[src/rtl/face_pkg.sv]
// Shared face definitions: face codes, FSM states and the 8x8 bitmaps
// used by both the sequencer and the row scanner.
package face_pkg;

  typedef enum logic [1:0] {
    FACE_NEUTRAL = 2'd0,
    FACE_LAUGH   = 2'd1,
    FACE_CRY     = 2'd2,
    FACE_BLANK   = 2'd3
  } face_e;

  typedef enum logic [1:0] {
    ST_INIT = 2'd0,
    ST_LOAD = 2'd1,
    ST_HOLD = 2'd2,
    ST_IDLE = 2'd3
  } state_e;

  // Element 0 is the top row.
  typedef logic [0:7][7:0] bitmap_t;

  localparam bitmap_t BMP_NEUTRAL = {8'h00, 8'h66, 8'h66, 8'h66, 8'h00, 8'h00, 8'h7E, 8'h00};
  localparam bitmap_t BMP_LAUGH   = {8'h00, 8'h66, 8'h66, 8'h66, 8'h00, 8'h42, 8'h24, 8'h18};
  localparam bitmap_t BMP_CRY     = {8'h00, 8'h66, 8'h66, 8'h66, 8'h00, 8'h18, 8'h24, 8'h42};
  localparam bitmap_t BMP_BLANK   = {8'h00, 8'h00, 8'h00, 8'h00, 8'h00, 8'h00, 8'h00, 8'h00};

  function automatic bitmap_t face_bitmap(input face_e f);
    case (f)
      FACE_NEUTRAL: face_bitmap = BMP_NEUTRAL;
      FACE_LAUGH:   face_bitmap = BMP_LAUGH;
      FACE_CRY:     face_bitmap = BMP_CRY;
      default:      face_bitmap = BMP_BLANK;
    endcase
  endfunction

  // Event priority rank: exploded (cry) > defused (laugh) > clear (neutral).
  function automatic logic [1:0] face_rank(input face_e f);
    case (f)
      FACE_CRY:   face_rank = 2'd2;
      FACE_LAUGH: face_rank = 2'd1;
      default:    face_rank = 2'd0;
    endcase
  endfunction

endpackage

[src/rtl/face_row_loader.sv]
// Streams the eight rows of a bitmap over a valid/ready handshake and
// pulses done in the cycle row 7 is accepted.
module face_row_loader
  import face_pkg::*;
(
  input  logic       clk,
  input  logic       rst,
  input  logic       start,
  input  bitmap_t    bitmap,
  input  logic       row_ready,
  output logic       row_valid,
  output logic [2:0] row_idx,
  output logic [7:0] row_data,
  output logic       done
);

  logic [2:0] next_idx_s;

  assign next_idx_s = row_idx + 3'd1;
  assign done       = row_valid && row_ready && (row_idx == 3'd7);

  // Row counter and output registers; rows hold steady while stalled
  always_ff @(posedge clk or posedge rst) begin
    if (rst) begin
      row_valid <= 1'b0;
      row_idx   <= 3'd0;
      row_data  <= 8'h00;
    end else if (start) begin
      row_valid <= 1'b1;
      row_idx   <= 3'd0;
      row_data  <= bitmap[0];
    end else if (row_valid && row_ready) begin
      if (row_idx == 3'd7) begin
        row_valid <= 1'b0;
      end else begin
        row_idx  <= next_idx_s;
        row_data <= bitmap[next_idx_s];
      end
    end
  end

endmodule

[src/rtl/face_sequencer.sv]
// Turns game-outcome events into timed face animations and feeds the
// selected bitmap to the LED scanner one row at a time.
module face_sequencer
  import face_pkg::*;
#(
  parameter int unsigned HOLD_TICKS  = 40,
  parameter int unsigned BLINK_TICKS = 5
) (
  input  logic       clk,
  input  logic       rst,
  input  logic       tick,
  input  logic       defused,
  input  logic       exploded,
  input  logic       clear,
  input  logic       row_ready,
  output logic       row_valid,
  output logic [2:0] row_idx,
  output logic [7:0] row_data,
  output logic [1:0] face_id,
  output logic       busy
);

  localparam logic [15:0] HOLD_LIM  = 16'(HOLD_TICKS);
  localparam logic [15:0] BLINK_LIM = 16'(BLINK_TICKS);

  state_e      state_r, state_nx;
  face_e       face_r, face_nx, pend_f_r, pend_f_nx, ev_face_s, merge_f_s;
  logic [15:0] hold_cnt_r, hold_nx, blink_cnt_r, blink_nx, hold_inc_s, blink_inc_s;
  logic        pend_v_r, pend_v_nx, merge_v_s, ev_s;
  logic        go_r, go_nx, blink_load_r, blink_load_nx, expired_r, expired_nx;
  logic        expire_now_s, done_s, busy_r;
  bitmap_t     bmp_s;

  assign bmp_s       = face_bitmap(face_r);
  assign hold_inc_s  = hold_cnt_r + 16'd1;
  assign blink_inc_s = blink_cnt_r + 16'd1;
  assign face_id     = face_r;
  assign busy        = busy_r;

  // Event arbitration and merge into the single pending slot
  always_comb begin
    ev_s      = exploded || defused || clear;
    ev_face_s = exploded ? FACE_CRY : (defused ? FACE_LAUGH : FACE_NEUTRAL);
    if (ev_s && (!pend_v_r || (face_rank(ev_face_s) >= face_rank(pend_f_r)))) begin
      merge_v_s = 1'b1;
      merge_f_s = ev_face_s;
    end else begin
      merge_v_s = pend_v_r;
      merge_f_s = pend_f_r;
    end
    // A hold that runs out during a blink reload is honoured after that frame.
    expire_now_s = expired_r || (blink_load_r && tick && (hold_inc_s == HOLD_LIM));
  end

  // Next-state and counter logic
  always_comb begin
    state_nx      = state_r;
    face_nx       = face_r;
    hold_nx       = hold_cnt_r;
    blink_nx      = blink_cnt_r;
    pend_v_nx     = pend_v_r;
    pend_f_nx     = pend_f_r;
    blink_load_nx = blink_load_r;
    expired_nx    = expired_r;
    go_nx         = 1'b0;
    case (state_r)
      ST_INIT: begin
        state_nx  = ST_LOAD;
        face_nx   = FACE_NEUTRAL;
        go_nx     = 1'b1;
        pend_v_nx = merge_v_s;
        pend_f_nx = merge_f_s;
      end
      ST_LOAD: begin
        if (blink_load_r && tick) begin
          hold_nx  = hold_inc_s;
          blink_nx = (blink_inc_s == BLINK_LIM) ? 16'd0 : blink_inc_s;
        end else begin
          hold_nx  = hold_cnt_r;
          blink_nx = blink_cnt_r;
        end
        expired_nx = expire_now_s;
        if (done_s) begin
          expired_nx    = 1'b0;
          blink_load_nx = 1'b0;
          pend_v_nx     = 1'b0;
          if (merge_v_s) begin
            state_nx = ST_LOAD;
            face_nx  = merge_f_s;
            hold_nx  = 16'd0;
            blink_nx = 16'd0;
            go_nx    = 1'b1;
          end else if (expire_now_s) begin
            state_nx = ST_LOAD;
            face_nx  = FACE_NEUTRAL;
            hold_nx  = 16'd0;
            blink_nx = 16'd0;
            go_nx    = 1'b1;
          end else if (face_r == FACE_NEUTRAL) begin
            state_nx = ST_IDLE;
          end else begin
            state_nx = ST_HOLD;
          end
        end else begin
          pend_v_nx = merge_v_s;
          pend_f_nx = merge_f_s;
        end
      end
      ST_HOLD: begin
        if (ev_s) begin
          state_nx      = ST_LOAD;
          face_nx       = ev_face_s;
          hold_nx       = 16'd0;
          blink_nx      = 16'd0;
          blink_load_nx = 1'b0;
          go_nx         = 1'b1;
        end else if (tick) begin
          if (hold_inc_s == HOLD_LIM) begin
            state_nx      = ST_LOAD;
            face_nx       = FACE_NEUTRAL;
            hold_nx       = 16'd0;
            blink_nx      = 16'd0;
            blink_load_nx = 1'b0;
            go_nx         = 1'b1;
          end else if (((face_r == FACE_CRY) || (face_r == FACE_BLANK)) &&
                       (blink_inc_s == BLINK_LIM)) begin
            state_nx      = ST_LOAD;
            face_nx       = (face_r == FACE_CRY) ? FACE_BLANK : FACE_CRY;
            hold_nx       = hold_inc_s;
            blink_nx      = 16'd0;
            blink_load_nx = 1'b1;
            go_nx         = 1'b1;
          end else begin
            hold_nx  = hold_inc_s;
            blink_nx = blink_inc_s;
          end
        end else begin
          state_nx = ST_HOLD;
        end
      end
      ST_IDLE: begin
        if (ev_s) begin
          state_nx      = ST_LOAD;
          face_nx       = ev_face_s;
          hold_nx       = 16'd0;
          blink_nx      = 16'd0;
          blink_load_nx = 1'b0;
          go_nx         = 1'b1;
        end else begin
          state_nx = ST_IDLE;
        end
      end
      default: begin
        state_nx = ST_INIT;
      end
    endcase
  end

  // State, counters, pending event and registered status outputs
  always_ff @(posedge clk or posedge rst) begin
    if (rst) begin
      state_r      <= ST_INIT;
      face_r       <= FACE_NEUTRAL;
      hold_cnt_r   <= 16'd0;
      blink_cnt_r  <= 16'd0;
      pend_v_r     <= 1'b0;
      pend_f_r     <= FACE_NEUTRAL;
      blink_load_r <= 1'b0;
      expired_r    <= 1'b0;
      go_r         <= 1'b0;
      busy_r       <= 1'b1;
    end else begin
      state_r      <= state_nx;
      face_r       <= face_nx;
      hold_cnt_r   <= hold_nx;
      blink_cnt_r  <= blink_nx;
      pend_v_r     <= pend_v_nx;
      pend_f_r     <= pend_f_nx;
      blink_load_r <= blink_load_nx;
      expired_r    <= expired_nx;
      go_r         <= go_nx;
      busy_r       <= (state_nx != ST_IDLE);
    end
  end

  face_row_loader u_loader (
    .clk       (clk),
    .rst       (rst),
    .start     (go_r),
    .bitmap    (bmp_s),
    .row_ready (row_ready),
    .row_valid (row_valid),
    .row_idx   (row_idx),
    .row_data  (row_data),
    .done      (done_s)
  );

endmodule

[config.mk]
export PLATFORM = asap7
export DESIGN_NAME = face_sequencer
export DESIGN_NICKNAME = d
export VERILOG_FILES = /design/src/rtl/face_pkg.sv /design/src/rtl/face_row_loader.sv /design/src/rtl/face_sequencer.sv
export SDC_FILE = /design/constraint.sdc
export NUM_CORES = 1
export LEC_CHECK = 0
export BUFFER_PORTS_ARGS = -buffer_cell BUFx2_ASAP7_75t_R
export CORE_MARGIN = 3
export CORE_UTILIZATION = 50
export CORNER = TC
export DETAILED_ROUTE_END_ITERATION = 12
export GPL_TIMING_DRIVEN = 0
export HOLD_SLACK_MARGIN = 3.0
export PLACE_DENSITY = 0.7
export SYNTH_ARGS = -nofsm -noshare
export SYNTH_HDL_FRONTEND = slang
export SYNTH_SLANG_ARGS = --single-unit
[constraint.sdc]
# times in ps, capacitances in fF
create_clock -name clk -period 765 [get_ports clk]
set_clock_uncertainty 20 [all_clocks]
set_input_delay 76.5 -clock clk [delete_from_list [all_inputs] [get_ports clk]]
set_output_delay 76.5 -clock clk [all_outputs]
set_load 1 [all_outputs]
==> results.cfg, run 1 <==
[yosys]
synth_top_cell_area_share_pct = 39.9
ys_ff_latch = 50
synthCells = 356
syn_avg_cell_area_um2 = 0.133
synthTopCellsByArea = DFFASRHQNx1, AO21x1, OA21x2
yosysUniqueCellTypes = 38
ys_seq_area_share_pct = 39.9
yosys_warnings = 1
yosys.area.top_type = DFFASRHQNx1
netlist_area_um2 = 47.5

[timing]
grt_setup_unrepaired = no
finalHoldViolations = 0
max_freq_mhz = 2040
tightest_slew_ps = 114
slew_headroom_pct = 64.4
setup_viol = 0
period_share_pct = 64.0
period_minus_slack_ps = 489
maxSlewViolCount = 0
fin_setup_tns_ps = 0

[placed_design]
dp_hpwl_um = 716
portBuffers = 19
gp_congestion = 0.540

[min_path]
hold_path_class = primary input to async pin

[clock_network]
cts_sinks = 50
cts_setup_buffers = 0
insertion_delay_ps = 59
cts_tree = done
clk_root_buffer_cell = BUFx2
cts_buffers = 5
clk_pin_slew_ps = 46
cts_resized = 0
holdBufCountCts = 0
clock_path_buffers = 2
h-tree-depth = 2

[global_routing]
grt_max_degree = 28
grt_use_total_pct = 4.65
grt_pass1_vias = 3195
grt_pass1_wl_um = 1550
overflow = 0

[critical_path]
cp.arrival_ps = 526
cp-startpoint = blink_cnt_r[1]
startpoint_type = flip-flop
end_kind = flip-flop
crit_type = flip-flop to flip-flop
worst_r2r_startpoint = blink_cnt_r[1]
required_ps = 802
path_max_fanout = 8

[detailed_routing]
vias = 3542
drt.antenna.violating_nets = 0
drcViolationCount = 0
firstDrtPassIters = 2
viasPerCell = 7.03
wl_per_cell_um = 1.88
drt_iter0_drc = 83
wirelength_um = 950

[floorplanning]
dieHeight_um = 15.7
initial_core_util_pct = 51.7
core_area_um2 = 91.9
die_w_um = 15.7
dieArea_um2 = 248
pin_count = 22
num_rows = 35

[power]
power.switching_mw = 0.115
swShare_pct = 41.7
p_per_area_nw_per_um2 = 5090
total_power_mw = 0.275
clock_power_share_pct = 12.5
peakVddDrop_mv = 1.49
power_frac_comb_pct = 47.4
p_leak_nw = 40.9
p_seq_share_pct = 40.1
internal_power_mw = 0.160

[outcome]
status = completed

[finish]
n_antenna_cell = 0
areaGrowthSynthToFinish_pct = 13.8
nNetsFinal = 440
final_layout_size_suffix_gt1_share_pct = 28.1

[run]
max_cap_viol_count = 0
## cell families (layout without fill, tap and decap cells)
| logic type | count (synthesis) | count (layout) | synth area share (%) |
|---|---|---|---|
| simple gates | 120 | 120 | 24.1 |
| compound gates | 105 | 105 | 24.8 |
| xor+xnor | 11 | 11 | 3.71 |
| other cells | 2 | 52 | 0.184 |
| buf+inv | 68 | 96 | 7.39 |
| flops | 50 | 50 | 39.9 |
## synthesized netlist by cell type
library cell and n:
NAND3x1 1, TIEHIx1 1, DFFASRHQNx1 50, AO22x1 2, NOR3x1 2, AO221x1 1
NAND2x1 14, NOR2x1 20, AO211x2 1, BUFx3 3, AND2x2 14, AND2x4 1
AOI21x1 11, AO31x2 1, AO32x1 15, AOI221x1 1, AND4x1 12, OA21x2 24
AO33x2 1, AND3x1 9, OR4x1 7, XNOR2x2 11, OR3x1 17, INVx1 51
AO21x1 29, AOI211x1 2, TIELOx1 1, AO21x2 1, OAI21x1 6, OA221x2 1
BUFx2 14, AND5x1 2, AOI22x1 2, OR2x2 12, OA22x2 1, OA211x2 6
OR5x1 7, NOR2x2 2
## final cells by class
type	count	area, um^2
timing repair buffer	20	1.71
fill	529	37.8
buffer	17	1.28
sequential	50	19.0
multi-input combinational	236	25.0
clock inverter	2	0.160
clock buffer	6	0.437
inverter	51	2.25
tap	70	2.04
tie	52	2.27
## per-stage QoR
stage               area (um^2)  setup WS, ps  utilization, %  std cells  hold WS (ps)
global route               54.1           267            58.9        504          14.1
CTS                        54.1           279            58.9        504          12.8
global placement           53.1           285            57.8        495          41.7
detailed placement         53.5           281            58.2        496          41.8
finish                     54.1           276            58.9        504          12.4
floorplan                  49.7           311               -        406          39.2
## cells in the final DEF, fill, tap and decap left out, types with 14 or more instances in the layout
| cell | Yosys | routed |
|---|---|---|
| NOR2x1 | 20 | 20 |
| BUFx2 | 14 | 39 |
| AND2x2 | 14 | 14 |
| AO21x1 | 29 | 29 |
| AO32x1 | 15 | 15 |
| INVx1 | 51 | 50 |
| NAND2x1 | 14 | 14 |
| DFFASRHQNx1 | 50 | 50 |
| OA21x2 | 24 | 24 |
| TIEHIx1 | 1 | 50 |
| OR3x1 | 17 | 17 |
## worst paths after layout
check	end	slack, ps	depth (start not counted)
setup reg to reg	blink_cnt_r[6]	276	9
hold / removal	u_loader.row_data[5]	12	2
hold reg to reg	hold_cnt_r[11]	40	1
min in group clk	state_r[0]	22	3
max in group asynchronous	blink_cnt_r[10]	630	3
setup / recovery	blink_cnt_r[6]	276	9
## power by group through the flow
stage	Sequential (mW)	Combinational (mW)	Clock (mW)
after CTS	0.110	0.131	0.0354
after global routing	0.112	0.139	0.0374
after floorplan	0.109	0.107	0
final	0.110	0.130	0.0344
after detailed placement	0.113	0.131	0
after global placement	0.112	0.129	0
## critical path, stage by stage (launching register included)
cell and delay (ps):
DFFASRHQNx1 88, OR5x1 65, OR4x1 43, BUFx3 27, OR5x1 54, OA22x2 31
OR4x1 50, AND2x4 30, OR2x2 36, OA211x2 41
## flip-flops by register name (all words and copies together), names as in the netlist, 2 cells and up
| signal | flops |
|---|---|
| u_loader.row_data | 3 |
| u_loader.row_idx | 3 |
| state_r | 2 |
| blink_cnt_r | 16 |
| face_id | 2 |
| hold_cnt_r | 16 |
| pend_f_r | 2 |
## per-layer routing
layer	routed length (um)	share of wire [%]	vias up	global-route usage, %
M1	-	-	1352	-
M2	349	37	1983	10.2
M3	489	51	190	9.59
M4	99	10	17	1.93
M5	12	1.3	0	0.676
M6	0	0	0	0
M7	0	0	-	0
Power figures use the tool's default switching activity.
==> inputs of run 2 (changes only) <==
==> constraint.sdc (replaced) <==
# times in ps, capacitances in fF
create_clock -name clk -period 460 [get_ports clk]
set_clock_uncertainty 20 [all_clocks]
set_input_delay 46 -clock clk [delete_from_list [all_inputs] [get_ports clk]]
set_output_delay 46 -clock clk [all_outputs]
set_load 1 [all_outputs]
==> run 2 against run 1 <==
Compared with the run above: sequential cell count is the same; global-route usage rose by 0.077 points; routed wire length is 2.8% higher; maximum frequency is 7.2% higher; total power increased by 74%; sequential power up 59%; first-iteration DRC count is 14% higher; non-clock buffer count up 23; cell count grew 4.6%; largest power group unchanged.
==> results.cfg, run 2 (synthesis gave the netlist of run 1 again) <==
[outcome]
status = completed

[finish]
nNetsFinal = 463
mostFrequentLayoutCells = INVx1, DFFASRHQNx1, TIEHIx1, BUFx2, AO21x1
instances_no_fill = 527
n_antenna_cell = 0
final_layout_size_suffix_gt1_share_pct = 32.2
areaGrowthSynthToFinish_pct = 18.3
reg.largest.list = blink_cnt_r (16), hold_cnt_r (16)

[min_path]
hold_path_class = primary input to flip-flop

[critical_path]
path_max_fanout = 8
end_kind = flip-flop
startpoint_type = flip-flop
required_ps = 502
crit_type = flip-flop to flip-flop
cp.arrival_ps = 498

[placed_design]
gp_congestion = 0.540
portBuffers = 19
dp_hpwl_um = 716
dp.cells = 496

[global_routing]
grt_use_total_pct = 4.73
grt_pass1_wl_um = 1580
overflow = 0
grt_max_degree = 28
grt_pass1_vias = 3247

[floorplanning]
dieHeight_um = 15.7
die_w_um = 15.7
dieArea_um2 = 248
pin_count = 22
initial_core_util_pct = 51.7
num_rows = 35
core_area_um2 = 91.9

[detailed_routing]
drt_iter0_drc = 95
dr_wl_m4_um = 103
drcViolationCount = 0
drt.antenna.violating_nets = 0
wl_per_cell_um = 1.85
firstDrtPassIters = 2
routed-wl-m3_um = 502
wirelength_um = 977
routedLengthm2_um = 355
viasPerCell = 6.93
vias = 3654

[power]
p_leak_nw = 44.9
total_power_mw = 0.478
p_per_area_nw_per_um2 = 8500
peakVddDrop_mv = 2.57

[timing]
tightest_slew_ps = 114
period_share_pct = 99.2
maxSlewViolCount = 0
whs_ps = 7.78
setup_viol = 0
grt_setup_unrepaired = yes
slew_headroom_pct = 64.3
finalHoldViolations = 0
max_freq_mhz = 2190
period_minus_slack_ps = 456

[clock_network]
clk_root_buffer_cell = BUFx2
cts_buffers = 5
cts_sinks = 50
insertion_delay_ps = 59
cts_tree = done
clk_pin_slew_ps = 47
h-tree-depth = 2
clock_path_buffers = 2

[run]
max_cap_viol_count = 0
-- run 2: changes by cell type in the layout (fill, tap and decap cells not counted) --
| cell | change |
|---|---|
| OR2x2 | -1 |
| BUFx2 | +4 |
| BUFx6f | +1 |
| BUFx3 | +18 |
| AO21x1 | -2 |
| OR2x6 | +1 |
| AO21x2 | +2 |
-- run 2: worst max-delay path, cell delays in order (launching register included) --
cell	delay, ps
DFFASRHQNx1	70
OR5x1	63
OR4x1	46
BUFx6f	22
OR5x1	51
OA22x2	31
OR4x1	50
AO21x2	44
AO21x1	26
OA211x2	35
-- run 2: cell type report --
class	instances	area, um^2
Clock buffer	6	0.437
Sequential cell	50	19.0
Inverter	51	2.25
Timing Repair Buffer	43	3.66
Tap cell	70	2.04
Buffer	17	1.34
Fill cell	525	35.7
Tie cell	52	2.27
Multi-Input combinational cell	236	25.1
Clock inverter	2	0.160
-- run 2: worst paths after layout --
| path | startpoint | end | slack, ps | cells after the start |
|---|---|---|---|---|
| worst max-delay path | blink_cnt_r[0] | blink_cnt_r[7] | 4 | 9 |
| worst min register to register | hold_cnt_r[11] | hold_cnt_r[11] | 39 | 1 |
| worst max register to register | blink_cnt_r[0] | blink_cnt_r[7] | 4 | 9 |
| worst min-delay path | tick | state_r[0] | 8 | 4 |
| max in group asynchronous | rst | hold_cnt_r[15] | 323 | 5 |
| min in group asynchronous | rst | u_loader.row_data[5] | 15 | 4 |
-- run 2: per-layer routing --
layer  vias up  share of wire, %  global-route usage [%]
M1        1398                 -                       -
M2        2056                36                    10.4
M6           0                 0                       0
M7           -                 0                       0
M4          19                11                    1.92
M5           0               1.5                   0.756
M3         181                51                    9.77
-- run 2: what timing repair did --
item,4_1_cts,5_1_grt
setup buffers,7,12
hold endpoints to repair,25,0
resized for setup,1,3
hold buffers,4,0
endpoints found under the setup margin,18,16
pin swaps,4,12
-- run 2: power breakdown --
group          total, mW  internal (mW)  switching [mW]
Combinational      0.244          0.122           0.123
Sequential         0.175          0.144          0.0310
Clock             0.0581         0.0153          0.0427
Total              0.478          0.281           0.196
-- run 2: metrics by stage --
step / setup slack (ps) / TNS (ps) / utilization, % / instance area (um^2)
floorplan: 6.49 / 0 / - / 49.7
global placement: -20.2 / -91.0 / 57.8 / 53.1
detailed placement: -24.2 / -140 / 58.2 / 53.5
CTS: 1.30 / 0 / 59.9 / 55.1
global route: -3.80 / -8.90 / 61.2 / 56.2
finish: 3.74 / 0 / 61.2 / 56.2
==> inputs of run 3 (changes only) <==
==> constraint.sdc (replaced) <==
# times in ps, capacitances in fF
create_clock -name clk -period 450 [get_ports clk]
set_clock_uncertainty 20 [all_clocks]
set_input_delay 45 -clock clk [delete_from_list [all_inputs] [get_ports clk]]
set_output_delay 45 -clock clk [all_outputs]
set_load 1 [all_outputs]
==> run 3 against run 2 <==
Compared with the run above: register-to-register slack improved by 3 ps; setup slack improved by 3.5 ps; cell count did not move; worst hold slack got worse by 2.1 ps; design area barely moved; total power rose by 1.9%; sequential cell count did not move; routed wire length fell by 3.5%; non-clock buffer count rose by 1; global-route usage fell by 0.10 points; die area did not move; via count fell by 1.2%; largest power group unchanged.
==> results.cfg, run 3 (synthesis gave the netlist of run 1 again) <==
[placed_design]
dp_hpwl_um = 694
gp_congestion = 0.539
dpl_cell_area_um2 = 53.5
dp.cells = 496
portBuffers = 19

[critical_path]
worst_r2r_startpoint = blink_cnt_r[4]
crit_type = flip-flop to flip-flop
required_ps = 472
startpoint_type = flip-flop
path_max_fanout = 6
end_kind = flip-flop
cp-startpoint = blink_cnt_r[4]
cp.arrival_ps = 465
reg2reg_slack_ps = 7

[floorplanning]
initial_core_util_pct = 51.7
die_w_um = 15.7
dieArea_um2 = 248
core_area_um2 = 91.9
num_rows = 35
pin_count = 22
dieHeight_um = 15.7

[clock_network]
clk_root_buffer_cell = BUFx2
cts_tree = done
clock_path_buffers = 2
h-tree-depth = 2
insertion_delay_ps = 59
clk_pin_slew_ps = 47
cts_sinks = 50
cts_buffers = 5

[timing]
setup_viol = 0
finalHoldViolations = 0
period_minus_slack_ps = 443
fin_setup_tns_ps = 0
max_freq_mhz = 2260
maxSlewViolCount = 0
slew_headroom_pct = 57.1
tightest_slew_ps = 137
period_share_pct = 98.4

[detailed_routing]
drt.antenna.violating_nets = 0
drt_iter0_drc = 57
viasPerCell = 6.85
routedLengthm2_um = 355
wl_per_cell_um = 1.79
dr_wl_m4_um = 95
routed-wl-m3_um = 482
vias = 3610
firstDrtPassIters = 4
wirelength_um = 943
drcViolationCount = 0

[power]
peakVddDrop_mv = 2.73
p_leak_nw = 44.9
p_per_area_nw_per_um2 = 8670

[global_routing]
grt_pass1_vias = 3223
grt_use_total_pct = 4.62
overflow = 0
grt_max_degree = 30
grt_pass1_wl_um = 1560

[min_path]
hold_path_class = primary input to async pin

[finish]
instances_no_fill = 527
nNetsFinal = 464
fin_area_um2 = 56.2
mostFrequentLayoutCells = INVx1, DFFASRHQNx1, TIEHIx1, BUFx2, AO21x1
reg.largest.list = blink_cnt_r (16), hold_cnt_r (16)
areaGrowthSynthToFinish_pct = 18.2
final_layout_size_suffix_gt1_share_pct = 31.9
n_antenna_cell = 0

[outcome]
status = completed

[run]
max_cap_viol_count = 0
[run 3: repair_timing]
action                     4_1_cts  5_1_grt
gates resized for setup          2        0
setup endpoints to repair       27       15
hold buffers                     3        0
hold endpoints to repair        29        0
setup buffers                   13        9
pin swaps                       13        7
[run 3: report_power, final]
group          internal [mW]  switching, mW
logic                  0.126          0.123
clock network         0.0137         0.0435
registers              0.148         0.0329
[run 3: final timing paths]
path / to / depth (start not counted)
max reg2reg: face_id[1] / 8
max in group asynchronous: hold_cnt_r[15] / 4
min: u_loader.row_data[1] / 3
min reg2reg: hold_cnt_r[11] / 1
max: face_id[1] / 8
min in group clk: state_r[0] / 4
[run 3: layout make-up]
cell class                 count  area [um^2]
buffer                        16         1.25
clock buffer                   5        0.365
clock inverter                 2        0.175
fill                         509         35.7
inverter                      51         2.25
multi-input combinational    236         25.1
sequential                    50         19.0
tap                           70         2.04
tie                           52         2.27
timing repair buffer          45         3.79
[run 3: metal layers]
metal	global-route usage, %	share of wire [%]	vias up
M1	-	-	1399
M2	10.4	38	2007
M3	9.42	51	183
M4	1.85	10	21
M5	0.628	1.1	0
M6	0	0	0
M7	0	0	-
[run 3: critical path, cell delays in order, from the launching register on]
cell and delay, ps:
DFFASRHQNx1 71, OR5x1 58, OR4x1 55, OR5x1 57, OA22x2 32, OR4x1 48, AO21x1 39, OA21x2 32
AOI21x1 12
[run 3: per-stage QoR]
step / hold WS, ps / setup slack [ps] / power, mW / utilization [%]
global placement: 41.8 / -23.0 / 0.410 / 57.9
global route: 4.92 / -0.454 / 0.509 / 61.1
CTS: 5.40 / -7.61 / 0.480 / 60.4
finish: 5.65 / 7.22 / 0.487 / 61.1
detailed placement: 42.0 / -25.8 / 0.413 / 58.2
floorplan: 35.5 / -0.422 / 0.368 / -
